===== src/rtl/arm_defs.sv =====
// Shared ARM core definitions: ALU opcodes, CPSR flag positions and the
// multiply sequencer state encoding.
package arm_defs;

   localparam int XLEN = 32;

   localparam logic [3:0] ALU_AND = 4'b0000;
   localparam logic [3:0] ALU_EOR = 4'b0001;
   localparam logic [3:0] ALU_SUB = 4'b0010;
   localparam logic [3:0] ALU_RSB = 4'b0011;
   localparam logic [3:0] ALU_ADD = 4'b0100;
   localparam logic [3:0] ALU_ADC = 4'b0101;
   localparam logic [3:0] ALU_SBC = 4'b0110;
   localparam logic [3:0] ALU_RSC = 4'b0111;
   localparam logic [3:0] ALU_TST = 4'b1000;
   localparam logic [3:0] ALU_TEQ = 4'b1001;
   localparam logic [3:0] ALU_CMP = 4'b1010;
   localparam logic [3:0] ALU_CMN = 4'b1011;
   localparam logic [3:0] ALU_ORR = 4'b1100;
   localparam logic [3:0] ALU_MOV = 4'b1101;
   localparam logic [3:0] ALU_BIC = 4'b1110;
   localparam logic [3:0] ALU_MVN = 4'b1111;

   localparam int CPSR_N = 31;
   localparam int CPSR_Z = 30;
   localparam int CPSR_C = 29;
   localparam int CPSR_V = 28;

   typedef enum logic [1:0] {
      MUL_IDLE  = 2'd0,
      MUL_ITER  = 2'd1,
      MUL_FLAGS = 2'd2,
      MUL_DONE  = 2'd3
   } mul_state_e;

   function automatic logic [XLEN-1:0] partial_term(
      input logic            sel,
      input logic [XLEN-1:0] mcand
   );
      return sel ? mcand : '0;
   endfunction

endpackage


===== src/rtl/arm_mul_seq.sv =====
// Radix-2 shift-add MUL/MLA sequencer borrowing the shared ALU.
// Optional ARM_MUL_EARLY_TERM_EN: finish once the multiplier is exhausted.
module arm_mul_seq
   import arm_defs::*;
(
   input  logic            clk,
   input  logic            rst_n,
   input  logic            start,
   input  logic            accumulate,
   input  logic            s_bit,
   input  logic [XLEN-1:0] rm,
   input  logic [XLEN-1:0] rs,
   input  logic [XLEN-1:0] rn,
   input  logic [XLEN-1:0] cpsr_in,
   output logic [XLEN-1:0] alu_op1,
   output logic [XLEN-1:0] alu_op2,
   output logic [3:0]      alu_op_sel,
   output logic [XLEN-1:0] alu_cpsr_prev,
   input  logic [XLEN-1:0] alu_out,
   input  logic [XLEN-1:0] alu_cpsr_next,
   output logic            alu_own,
   output logic            busy,
   output logic            done,
   output logic [XLEN-1:0] result,
   output logic [XLEN-1:0] cpsr_out,
   output logic            cpsr_we
);

   mul_state_e      state;
   logic [XLEN-1:0] acc;
   logic [XLEN-1:0] mcand;
   logic [XLEN-1:0] mplier;
   logic [4:0]      cnt;
   logic [XLEN-1:0] cpsr_q;
   logic            s_q;
   logic            skip;

`ifdef ARM_MUL_EARLY_TERM_EN
   assign skip = (mplier == '0);
`else
   assign skip = 1'b0;
`endif

   assign busy = alu_own;

   always_comb begin
      alu_op1       = '0;
      alu_op2       = '0;
      alu_op_sel    = ALU_MOV;
      alu_cpsr_prev = cpsr_in;
      case (state)
         MUL_ITER: begin
            alu_op1       = acc;
            alu_op2       = partial_term(mplier[0], mcand);
            alu_op_sel    = ALU_ADD;
            alu_cpsr_prev = cpsr_q;
         end
         MUL_FLAGS: begin
            alu_op2       = acc;
            alu_op_sel    = ALU_MOV;
            alu_cpsr_prev = cpsr_q;
         end
         default: ;
      endcase
   end

   always_ff @(posedge clk) begin
      if (!rst_n) begin
         state    <= MUL_IDLE;
         acc      <= '0;
         mcand    <= '0;
         mplier   <= '0;
         cnt      <= '0;
         cpsr_q   <= '0;
         s_q      <= 1'b0;
         result   <= '0;
         cpsr_out <= '0;
         done     <= 1'b0;
         cpsr_we  <= 1'b0;
         alu_own  <= 1'b0;
      end else begin
         case (state)
            MUL_IDLE: begin
               if (start) begin
                  acc     <= accumulate ? rn : '0;
                  mcand   <= rm;
                  mplier  <= rs;
                  cnt     <= '0;
                  cpsr_q  <= cpsr_in;
                  s_q     <= s_bit;
                  alu_own <= 1'b1;
                  state   <= MUL_ITER;
               end
            end
            MUL_ITER: begin
               // ITER C/V are discarded; only the running sum matters.
               if (!skip) begin
                  acc    <= alu_out;
                  mcand  <= mcand << 1;
                  mplier <= mplier >> 1;
                  cnt    <= cnt + 5'd1;
               end
               if (skip || cnt == 5'd31) begin
                  state <= MUL_FLAGS;
               end
            end
            MUL_FLAGS: begin
               result   <= alu_out;
               cpsr_out <= alu_cpsr_next;
               done     <= 1'b1;
               cpsr_we  <= s_q;
               state    <= MUL_DONE;
            end
            MUL_DONE: begin
               done    <= 1'b0;
               cpsr_we <= 1'b0;
               alu_own <= 1'b0;
               state   <= MUL_IDLE;
            end
            default: state <= MUL_IDLE;
         endcase
      end
   end

endmodule


===== config.mk =====
export PLATFORM = ihp-sg13g2
export DESIGN_NAME = arm_mul_seq
export DESIGN_NICKNAME = d
export VERILOG_FILES = /design/src/rtl/arm_defs.sv /design/src/rtl/arm_mul_seq.sv
export SDC_FILE = /design/constraint.sdc
export NUM_CORES = 1
export LEC_CHECK = 0
export ABC_AREA = 1
export BUFFER_PORTS_ARGS = -buffer_cell sg13g2_buf_4
export CORE_UTILIZATION = 45
export CTS_BUF_LIST = sg13g2_buf_2
export CTS_CLUSTER_DIAMETER = 120
export DETAILED_ROUTE_END_ITERATION = 16
export GPL_TIMING_DRIVEN = 0
export PLACE_DENSITY_LB_ADDON = 0.08
export SYNTH_ARGS = -nofsm -noshare
export SYNTH_HDL_FRONTEND = slang
export SYNTH_SLANG_ARGS = --single-unit

===== constraint.sdc =====
create_clock -name clk -period 2.1 [get_ports clk]
set_input_delay 0.21 -clock clk [delete_from_list [all_inputs] [get_ports clk]]
set_output_delay 0.21 -clock clk [all_outputs]
set_load 0.05 [all_outputs]

# Word-level counts from Yosys, hierarchy flattened
# Index checks and enable logic that the tools add are counted.
# word_totals
out_inout_bits	168
ff_bits	203
latch_bits	0
memories	0
word_cells	49
rom_bits	0
mem_bits_rw	0
# op_classes
n_mul	0
div	0
n_reduce_logical	9
mux	21
eq_ne	6
n_shift	0
magnitude_cmp	0
n_addsub	1
n_bitwise	0
# ops
cell	count
$pmux 32 s2	4
$mux 32	7
$pmux 5 s2	1
$pmux 2 s4	1
$reduce_and 2->1	4
$pmux 1 s2	3
$reduce_bool 2->1	3
$add 5x1->5 const B	1
$eq 5x5->1 const B	1
$mux 5	1
$eq 2x2->1 const B	2
$mux 2	2
$mux 4	1
$ne 2x2->1 const B	2
$eq 2x1->1 const B	1
$logic_not 2->1	1
$reduce_or 2->1	1
$mux 1	1

# Longest topological paths before layout
# Gate-level depths: netlist (run 1).
# logic_depth
depth_word	3
mapped_depth	9

# Least setup slack after synthesis (run 1)
# Ideal clock, no wire load.
# synth_timing
kind	register to output
startpoint	reg state[1]
endpoint	out alu_cpsr_prev[0]
path_stages_with_launch	8
n_path_buf	3
t_required_ps	1890
setup_slack_ps	821
t_arrival_ps	1069
path_cell_list	dfrbpq_1 -> inv_4 -> nor2_1 -> buf_4 -> nor2_2 -> buf_8 -> buf_8 -> o21ai_1
# synth_via
elab_chain_len	3
# synth_rtl
element	line	text
start, declared	arm_mul_seq.sv:29	mul_state_e state;
start signal, assigned	arm_mul_seq.sv:69	state <= MUL_IDLE;
start signal, assigned	arm_mul_seq.sv:92	state <= MUL_ITER;
start signal, assigned	arm_mul_seq.sv:104	state <= MUL_FLAGS;
$eq 2x1->1 or $eq 2x2->1 (tied branches)	arm_mul_seq.sv:51	case (state)
$reduce_or 2->1 (no source line) (*)	-	
$mux 32 (*)	arm_mul_seq.sv:51	
end, declared	arm_mul_seq.sv:18	output logic [XLEN-1:0] alu_cpsr_prev,
# Every way passes the cells marked *; elsewhere a longest branch is shown, timed or not.

# Worst setup path after layout (run 1)
# layout_timing
startpoint	reg state[1]
endpoint	out alu_cpsr_prev[10]
# The elaborated chain is that of the path after synthesis.

==> results of run 1 <==
-- synth_stat cells, drive strengths merged --
cell type    n  area share, %
o21ai      290             14
a21oi      228             11
dfrbpq     203             51
inv        142            4.1
buf        115            8.4
nor2       107            4.0
nand3       66            3.1
nor2b       63            2.9
nand2       42            1.6
a22oi        3           0.17
nor3         3           0.18
and2         1          0.047
nand2b       1          0.047
tiehi        1          0.037
tielo        1          0.037
-- layout make-up --
| class | count | area (µm²) | area share (%) |
|---|---|---|---|
| Multi-Input combinational cell | 804 | 7060 | 23.4 |
| Clock buffer | 33 | 299 | 0.993 |
| Timing Repair Buffer | 640 | 8890 | 29.5 |
| Buffer | 115 | 1640 | 5.45 |
| Clock inverter | 1 | 10.9 | 0.0361 |
| Tie cell | 205 | 1490 | 4.94 |
| Sequential cell | 203 | 9950 | 33.0 |
| Inverter | 142 | 804 | 2.67 |
-- kinds of logic after synthesis --
kind of cell | share of synthesized area (%)
AND/OR/NAND/NOR | 11.9
other | 0.0746
flip-flops | 51.1
buffers and inverters | 12.6
AO/OA/AOI/OAI | 24.4
-- power groups by stage --
| stage | Sequential, W | Combinational, W | Clock [W] |
|---|---|---|---|
| floorplan | 0.00611 | 0.00134 | 0 |
| global placement | 0.00596 | 0.00235 | 0 |
| detailed placement | 0.00598 | 0.00250 | 0 |
| CTS | 0.00584 | 0.00271 | 0.00120 |
| global route | 0.00586 | 0.00298 | 0.00134 |
| finish | 0.00584 | 0.00278 | 0.00120 |
-- state kept, by name (all words and copies together), names as in the netlist, 2 cells and up --
signal and cells:
acc 32, cpsr_out 32, cpsr_q 32, mcand 32, mplier 32, result 32
cnt 5, state 2
-- critical path, stage by stage (launching register included) --
cell and delay (ns):
dfrbpq_2 0.22, inv_4 0.04, nand2_2 0.05, buf_8 0.10
inv_8 0.03, buf_4 0.12, nor2_2 0.06, buf_8 0.08
buf_8 0.09, buf_8 0.08, buf_4 0.09, o21ai_1 0.15
buf_4 0.18
-- timing repair --
item | CTS | global route
hold buffers | 158 | 13
gates cloned | 0 | 0
pin swaps | 0 | 2
gates resized for setup | 11 | 14
endpoints found under the hold margin | 158 | 19
setup endpoints to repair | 66 | 51
setup buffers | 1 | 1
-- worst max path at each step --
stage / slack (ns) / start / to / depth (start not counted)
2_1_floorplan: 0.82 / state[1] / alu_cpsr_prev[0] / 7
3_3_place_gp: 0.82 / state[1] / alu_op1[13] / 8
3_5_place_dp: 0.11 / state[1] / alu_cpsr_prev[28] / 13
4_1_cts: 0.03 / state[1] / alu_cpsr_prev[0] / 12
5_1_grt: 0.02 / state[1] / alu_cpsr_prev[1] / 13
6_report: 0.15 / state[1] / alu_cpsr_prev[10] / 12
-- layer usage --
metal   vias up  track usage [%]  wire, µm  share of wire (%)
Metal5        -                0        14              0.024
Metal1     5927                -         -                  -
Metal3      300             20.0     25400                 43
Metal2     5360             33.1     32000                 54
Metal4        2            0.289      2060                3.5
-- stage by stage --
step / util (%) / instance area, µm² / power, W
2_1_floorplan: - / 20900 / 0.00745
3_3_place_gp: 61.8 / 26200 / 0.00832
3_5_place_dp: 63.6 / 26900 / 0.00848
4_1_cts: 70.6 / 29900 / 0.00975
5_1_grt: 71.2 / 30100 / 0.0102
6_report: 71.2 / 30100 / 0.00982
==> summary.md, run 1 <==
• completed — run status
• 87.7 mm — global-route wire length before repair
• 0 — number of well taps
• 59.5% — power share of the sequential group
• 2339 — count of nets after finishing
• 54 — number of core rows
• 203 — synthesis-stage register bit count
• 365 — IO Count
• 763 — first-iteration detailed-routing DRC count
• 0.386 ns — Tightest Pin Transition
• 5.41 — via-per-instance ratio
• 46.0% — initial core utilization
• 12.2% — clock group share of total power
• 2 — CTS H-Tree Depth
• 3 — Bufs on Longest Clock Path
• in2reg — class of the tightest hold or removal check
• 0.00723 W — internal power consumption
• 0 — antenna diode instance count
• 0 — DRC violation count after routing
• 0 — max-cap check violation count
• 0.10 ns — Clk pin slew, worst setup/hold paths
• 389 x buf_4, 290 x o21ai_1, 226 x a21oi_1 — highest-count cells in the layout ignoring fill and taps
• 26.3% — Switching Fraction
• 11900 — vias in the first global route
• 0.599 — placer congestion estimate
• 1 — total of warnings raised by yosys
• 0 — final number of hold-violating endpoints
• 9 — maximum number of pins on one net before global-route repair
• 4 — drt pass-1 iters
• 23.7% — share of cells above drive strength 1
• 59000 µm² — Total Die Area
• 54.9% — area added between synthesis and finish
• built — TritonCTS clock tree
• 243 µm — die height
• 0 — Setup-failing EPs final
• buf_2 — buffer cell driving the clock tree root
• cpsr_q[8] — worst r2r dst
• 3 — number of cells on the worst hold path
• 27.7 µm — Wirelength per Cell
• 1967 — filler cell count
• 0.51 ns — setup slack of the worst register-to-register path
• 19500 µm² — synthesized cell area
• no — RSZ-0062 raised after global routing
• 0.00841 V — maximum vdd ir drop
• 243 µm — chip width
• rm[1] — critical hold path startpoint
• 1266 — synthesized instance count
• 0 ns — setup TNS
• 28.3% — Combinational Power Share
• 0.43 ns — insertion delay to the later sink of the worst-skew pair
• mcand[1] — Endpoint, Worst Hold
• 0 — leftover overflow at the end of global routing
• 13.0% — All-Layer GR Usage
• 15.4 µm² — average cell area after synthesis
• 26 — Synth cell types
• primary output — Critical Path Sink Type
• 1.95 ns — final period demand of the worst path
• 0.152 ns — final setup margin
• 0.0212 ns — worst clock skew
• 11600 — total number of vias
• flop — sort of element at the start of the critical path
• 0.111 ns — DP Worst Slack
• 31 — number of buffers created by CTS
• 0.00259 W — total net switching power
• 0.513 GHz — maximum clock frequency
• 8 — biggest fanout along the worst timing path
• 360 — count of buffers from port buffering
• 0 — number of max-fanout violations in the final report
• state[1] — worst reg2reg path startpoint
• 203 — total clock sinks
• 84.6% — Slew HR
• 8 — worst-case reg-to-reg path depth
• 1936 — number of cells in the design after placement
• 1.89 ns — worst path required time
• 0 — Final ANT Viol Nets
• 51.1% — fraction of the yosys area taken by sequential cells
• 0 — number of pins with negative max-slew slack in the final report
• 0 — number of antenna violations at the first check in global routing
• 42300 µm² — floorplan core area
• 46.8 mm — DP Wirelength
• 0.0285 ns — worst hold slack across all endpoints
• 2143 — count of non-filler cells in the finished layout
• 92.7% — final clock period utilization by the worst path
• 1030 nW — LEAKAGE
• 1.74 ns — CP Data Arrival Time
• 326 nW/µm² — areal power density over the cells
• 59.5 mm — Total Routed Length
• reg2out — CP Class
• buf_4 — most frequent standard cell in the layout excluding fill and tap cells
Power figures use the tool's default switching activity.
==> run 2, diff against run 1 <==
--- a/config.mk
+++ b/config.mk
@@ -13,6 +13,7 @@
 export DETAILED_ROUTE_END_ITERATION = 16
 export GPL_TIMING_DRIVEN = 0
 export PLACE_DENSITY_LB_ADDON = 0.08
+export REMOVE_ABC_BUFFERS = 1
 export SYNTH_ARGS = -nofsm -noshare
 export SYNTH_HDL_FRONTEND = slang
 export SYNTH_SLANG_ARGS = --single-unit
==> run 2 against run 1 <==
Against the previous run:
- design area is 2.8% lower
- setup slack better by 0.0090 ns
- critical endpoint is now alu_cpsr_prev[0]
- routed wire length is 7.0% lower
- total power is 2.7% lower
- clock skew is 0.0024 ns lower
- sequential share of layout area is 0.95 points higher
- clock power hardly changed
- combinational power is 9.4% lower
- first-iteration DRC count is 6.4% higher
- critical path depth is 1 lower
- hold slack worse by 0.0011 ns
- via count is 1.4% lower
==> summary.md, run 2 (synthesis gave the netlist of run 1 again) <==
• 8 — biggest fanout along the worst timing path
• 0.09 ns — Clk pin slew, worst setup/hold paths
• 41.6 mm — DP Wirelength
• 362 — count of buffers from port buffering
• 0 — number of well taps
• reg2out — CP Class
• 1050 nW — LEAKAGE
• no — RSZ-0062 raised after global routing
• 0.60 ns — setup slack of the worst register-to-register path
• 0 — number of max-fanout violations in the final report
• 23.4 mm — Metal3 Wirelength
• 2 — CTS H-Tree Depth
• 326 nW/µm² — areal power density over the cells
• 0.23 ns — Worst path max stage delay
• 365 — IO Count
• flop — sort of element at the start of the critical path
• 29.6 mm — Metal2 Wirelength
• 54 — number of core rows
• 0 — Final ANT Viol Nets
• Metal5 — top routing layer used
• 5 — drt pass-1 iters
• 11400 — total number of vias
• 92.3% — final clock period utilization by the worst path
• 82.4 mm — global-route wire length before repair
• 42300 µm² — floorplan core area
• state[1] — worst reg2reg path startpoint
• 89.6% — Slew HR
• 11700 — vias in the first global route
• 0 — antenna diode instance count
• 243 µm — die height
• 0.0274 ns — worst hold slack across all endpoints
• in2reg — class of the tightest hold or removal check
• alu_cpsr_prev[0] — end point of the critical path
• 9 — worst-case reg-to-reg path depth
• 0.45 ns — insertion delay to the later sink of the worst-skew pair
• 0.261 ns — Tightest Pin Transition
• 0 — leftover overflow at the end of global routing
• 69.2% — Final Core Density
• completed — run status
• 812 — first-iteration detailed-routing DRC count
• 0 — Setup-failing EPs final
• 1.89 ns — worst path required time
• 5.41 — via-per-instance ratio
• 26.2 µm — Wirelength per Cell
• 2.27 mm — total length of routed Metal4 wires
• 1.73 ns — CP Data Arrival Time
• state[1] — worst setup path startpoint
• 55.3 mm — Total Routed Length
• 2310 — count of nets after finishing
• 0 — final number of hold-violating endpoints
• cpsr_q[17] — worst r2r dst
• 243 µm — chip width
• 59000 µm² — Total Die Area
• 0.579 — placer congestion estimate
• dfrbpq_2 — library cell contributing the largest single delay on the critical path
• 0 — number of pins with negative max-slew slack in the final report
• 1 — number of antenna violations at the first check in global routing
• 9 — maximum number of pins on one net before global-route repair
• 203 — total clock sinks
• 0.516 GHz — maximum clock frequency
• 0 — DRC violation count after routing
• primary output — Critical Path Sink Type
• 0 — max-cap check violation count
• 12.0% — All-Layer GR Usage
• 20.4% — share of cells above drive strength 1
• built — TritonCTS clock tree
• inv_4 > nand2_2 > buf_8 > inv_8 > buf_4 > nor2_2 > buf_2 > buf_1 > nand2_1 > o21ai_1 > buf_4 — crit-path cells
• 369 x buf_4, 290 x o21ai_1, 226 x a21oi_1 — highest-count cells in the layout ignoring fill and taps
• buf_2 — buffer cell driving the clock tree root
• 46.0% — initial core utilization
• 0.00572 V — maximum vdd ir drop
• 0.0188 ns — worst clock skew
• buf_4 — most frequent standard cell in the layout excluding fill and tap cells
• buf_4 — cell type with the highest occurrence count on the critical path
• 1.94 ns — final period demand of the worst path
• 0 ns — setup TNS
• 31 — number of buffers created by CTS
• 3 — Bufs on Longest Clock Path
• 50.5% — area added between synthesis and finish
## run 2: cell types whose count changed in the layout (fill, tap and decap cells not counted)
cell           change
nor2_1             +1
nor2_2             -1
buf_4             -20
dlygate4sd3_1     +12
buf_2             -27
buf_8             -24
buf_1             +34
buf_16             -4
## run 2: through the flow
| step | power, W | cells | setup WS (ns) | instance area, µm² |
|---|---|---|---|---|
| floorplan | 0.00722 | 1354 | -3.09 | 19300 |
| global placement | 0.00812 | 1716 | -4.97 | 24500 |
| detailed placement | 0.00819 | 1895 | -0.235 | 25800 |
| CTS | 0.00950 | 2092 | 0.0214 | 28900 |
| global route | 0.00994 | 2114 | 0.00478 | 29300 |
| finish | 0.00956 | 2114 | 0.161 | 29300 |
## run 2: metal layers
layer / GRT usage [%] / vias up
Metal3: 18.5 / 325
Metal2: 30.6 / 5239
Metal1: - / 5866
Metal4: 0.341 / 2
Metal5: 0 / -
## run 2: final cells by class
type,count,area [µm²]
tie cells,205,1490
inverters,142,804
flip-flops and latches,203,9950
multi-input cells,804,7050
repair buffers,726,9690
fillers,2043,13000
clock inverters,1,10.9
clock buffers,33,299
## run 2: power by group
part           internal (W)  switching, W  total [W]
logic               0.00104       0.00148    0.00252
clock network      0.000318      0.000879    0.00120
registers           0.00569      0.000146    0.00584
## run 2: timing repair
| item | 4_1_cts | 5_1_grt |
|---|---|---|
| pin swaps | 1 | 0 |
| setup buffers | 2 | 3 |
| endpoints found under the hold margin | 164 | 19 |
| gates resized for setup | 21 | 17 |
| setup endpoints to repair | 64 | 58 |
| hold buffers | 164 | 19 |
## run 2: worst min-delay path by stage
stage | endpoint | startpoint | cells past startpoint | slack [ns]
2_1_floorplan | cpsr_q[0] | cpsr_q[0] | 2 | 0.27
3_3_place_gp | done | done | 2 | 0.28
3_5_place_dp | cpsr_q[0] | cpsr_q[0] | 2 | 0.29
4_1_cts | acc[16] | rn[16] | 5 | 0.001
5_1_grt | acc[8] | rn[8] | 5 | 0.006
6_report | acc[4] | rn[4] | 5 | 0.03
## run 2: worst max-delay path: cells and delay by family, from the launching register on
kind,cells,cell delay [ns]
DFF,1,0.23
buffers and inverters,7,0.74
AOI/OAI and AO/OA,1,0.07
and+or+nand+nor,3,0.25
==> run 3, diff against run 2 <==
--- a/config.mk
+++ b/config.mk
@@ -8,12 +8,13 @@
 export ABC_AREA = 1
 export BUFFER_PORTS_ARGS = -buffer_cell sg13g2_buf_4
 export CORE_UTILIZATION = 45
-export CTS_BUF_LIST = sg13g2_buf_2
+export CTS_BUF_LIST = sg13g2_buf_8
 export CTS_CLUSTER_DIAMETER = 120
 export DETAILED_ROUTE_END_ITERATION = 16
 export GPL_TIMING_DRIVEN = 0
 export PLACE_DENSITY_LB_ADDON = 0.08
 export REMOVE_ABC_BUFFERS = 1
+export SETUP_SLACK_MARGIN = 0.05
 export SYNTH_ARGS = -nofsm -noshare
 export SYNTH_HDL_FRONTEND = slang
 export SYNTH_SLANG_ARGS = --single-unit
==> run 3 against run 2 <==
Against the previous run:
- setup slack better by 0.032 ns
- first-iteration DRC count is 33% lower
- sequential power grew 1%
- fmax increased by 1.7%
- total power up 8.0%
- clock skew fell by 0.0085 ns
- critical path type unchanged
- highest routed layer is now Metal4
==> summary.md, run 3 (synthesis gave the netlist of run 1 again) <==
• completed — run status
• 22.3 mm — Metal3 Wirelength
• 0 — number of pins with negative max-slew slack in the final report
• 0 — number of antenna violations at the first check in global routing
• 0.03 ns — Clk pin slew, worst setup/hold paths
• 1930 — count of non-filler cells in the finished layout
• 9 — maximum number of pins on one net before global-route repair
• 0.22 ns — Worst path max stage delay
• 0 — leftover overflow at the end of global routing
• 0.579 — placer congestion estimate
• 1895 — number of cells in the design after placement
• 0 — DRC violation count after routing
• 50.9 mm — Total Routed Length
• 0.193 ns — final setup margin
• 54 — number of core rows
• 243 µm — chip width
• 41.6 mm — DP Wirelength
• 8 — biggest fanout along the worst timing path
• 0 — antenna diode instance count
• 0.00870 V — maximum vdd ir drop
• 1.89 ns — worst path required time
• 42300 µm² — floorplan core area
• 243 µm — die height
• 0 — Final ANT Viol Nets
• 1.91 ns — final period demand of the worst path
• 26.4 µm — Wirelength per Cell
• 1140 nW — LEAKAGE
• 0.524 GHz — maximum clock frequency
• 37.2% — area added between synthesis and finish
• flop — sort of element at the start of the critical path
• 3 — Bufs on Longest Clock Path
• 0.27 ns — insertion delay to the later sink of the worst-skew pair
• 46.0% — initial core utilization
• 9950 µm² — Sequential cell area
• 365 — IO Count
• buf_4 — most frequent standard cell in the layout excluding fill and tap cells
• buf_8 — buffer cell driving the clock tree root
• 63.1% — Final Core Density
• 0 — number of max-fanout violations in the final report
• 368 x buf_4, 290 x o21ai_1, 226 x a21oi_1 — highest-count cells in the layout ignoring fill and taps
• 544 — first-iteration detailed-routing DRC count
• buffers and inverters — Worst path top cell family by delay
• yes — RSZ-0062 raised after global routing
• 362 — count of buffers from port buffering
• reg2out — CP Class
• 8 — Buffers & Inverters on Critical Path
• 203 — total clock sinks
• 0 — final number of hold-violating endpoints
• 0.268 ns — Tightest Pin Transition
• 0.0103 ns — worst clock skew
• buf_2 — cell type with the highest occurrence count on the critical path
• 27.4 mm — Metal2 Wirelength
• 387 nW/µm² — areal power density over the cells
• 90.8% — final clock period utilization by the worst path
• 21.8% — share of cells above drive strength 1
• inv_4 > nand2_2 > buf_8 > inv_8 > buf_2 > nor2_2 > buf_2 > buf_2 > buf_4 > nand2_1 > o21ai_1 > buf_4 — crit-path cells
• dfrbpq_2 — library cell contributing the largest single delay on the critical path
• 0 — Setup-failing EPs final
• -0.235 ns — DP Worst Slack
• in2reg — class of the tightest hold or removal check
• 2 — CTS H-Tree Depth
• 59000 µm² — Total Die Area
• 11.2% — All-Layer GR Usage
• 10300 — total number of vias
• 7050 µm² — combined area of the multi-input logic cells
• 5 — drt pass-1 iters
• primary output — Critical Path Sink Type
• 2316 — filler cell count
• 2126 — count of nets after finishing
• 1.70 ns — CP Data Arrival Time
• 0 — count of hold buffers inserted by post-cts repair
• 0 — number of well taps
• 10700 — vias in the first global route
• 76.2 mm — global-route wire length before repair
• 5.36 — via-per-instance ratio
• 0 — max-cap check violation count
• 31 — number of buffers created by CTS
• 89.3% — Slew HR
• built — TritonCTS clock tree
• 1.15 mm — total length of routed Metal4 wires
-- run 3: changes by cell type in the layout (fill, tap and decap cells not counted) --
cell           delta
buf_1            +10
buf_2            -40
dfrbpq_2          -1
buf_4             -1
buf_8            +30
dfrbpq_1          +1
dlygate4sd3_1   -183
-- run 3: routing by layer --
metal	track usage [%]	share of wire, %
Metal2	28.2	54
Metal5	0	0
Metal4	0.0370	2.3
Metal3	17.6	44
-- run 3: power by group --
group | internal [W] | switching (W)
Sequential | 0.00578 | 0.000144
Combinational | 0.000837 | 0.00140
Clock | 0.00116 | 0.00100
Total | 0.00778 | 0.00255
-- run 3: worst paths after layout --
| kind | startpoint | slack [ns] | end | depth (start not counted) |
|---|---|---|---|---|
| max | state[1] | 0.19 | alu_cpsr_prev[20] | 12 |
| min | alu_cpsr_next[17] | 0.1 | cpsr_out[17] | 3 |
| max reg2reg | state[0] | 0.63 | mplier[18] | 9 |
| min reg2reg | cpsr_q[1] | 0.29 | cpsr_q[1] | 2 |
-- run 3: what timing repair did --
action,CTS,global route
setup buffers,0,3
setup endpoints to repair,62,47
gates resized for setup,14,6
pin swaps,0,2
-- run 3: layout make-up --
class | instances | area share [%]
timing repair buffer | 542 | 24.8
clock buffer | 33 | 2.91
sequential | 203 | 37.2
inverter | 142 | 3.01
clock inverter | 1 | 0.0408
tie | 205 | 5.57
multi-input combinational | 804 | 26.4
-- run 3: worst min-delay path, delay by kind of cell --
family,cells,cell delay [ns]
buffers and inverters,2,0.08
AO/OA/AOI/OAI,1,0.05
-- run 3: metrics by stage --
step	hold slack [ns]	setup TNS [ns]	power (W)	area (µm²)
2_1_floorplan	0.270	-354.75	0.00722	19300
3_3_place_gp	0.282	-683.01	0.00812	24500
3_5_place_dp	0.288	-2.08	0.00819	25800
4_1_cts	0.0764	0	0.0103	26700
5_1_grt	0.0720	0	0.0107	26700
6_report	0.0971	0	0.0103	26700
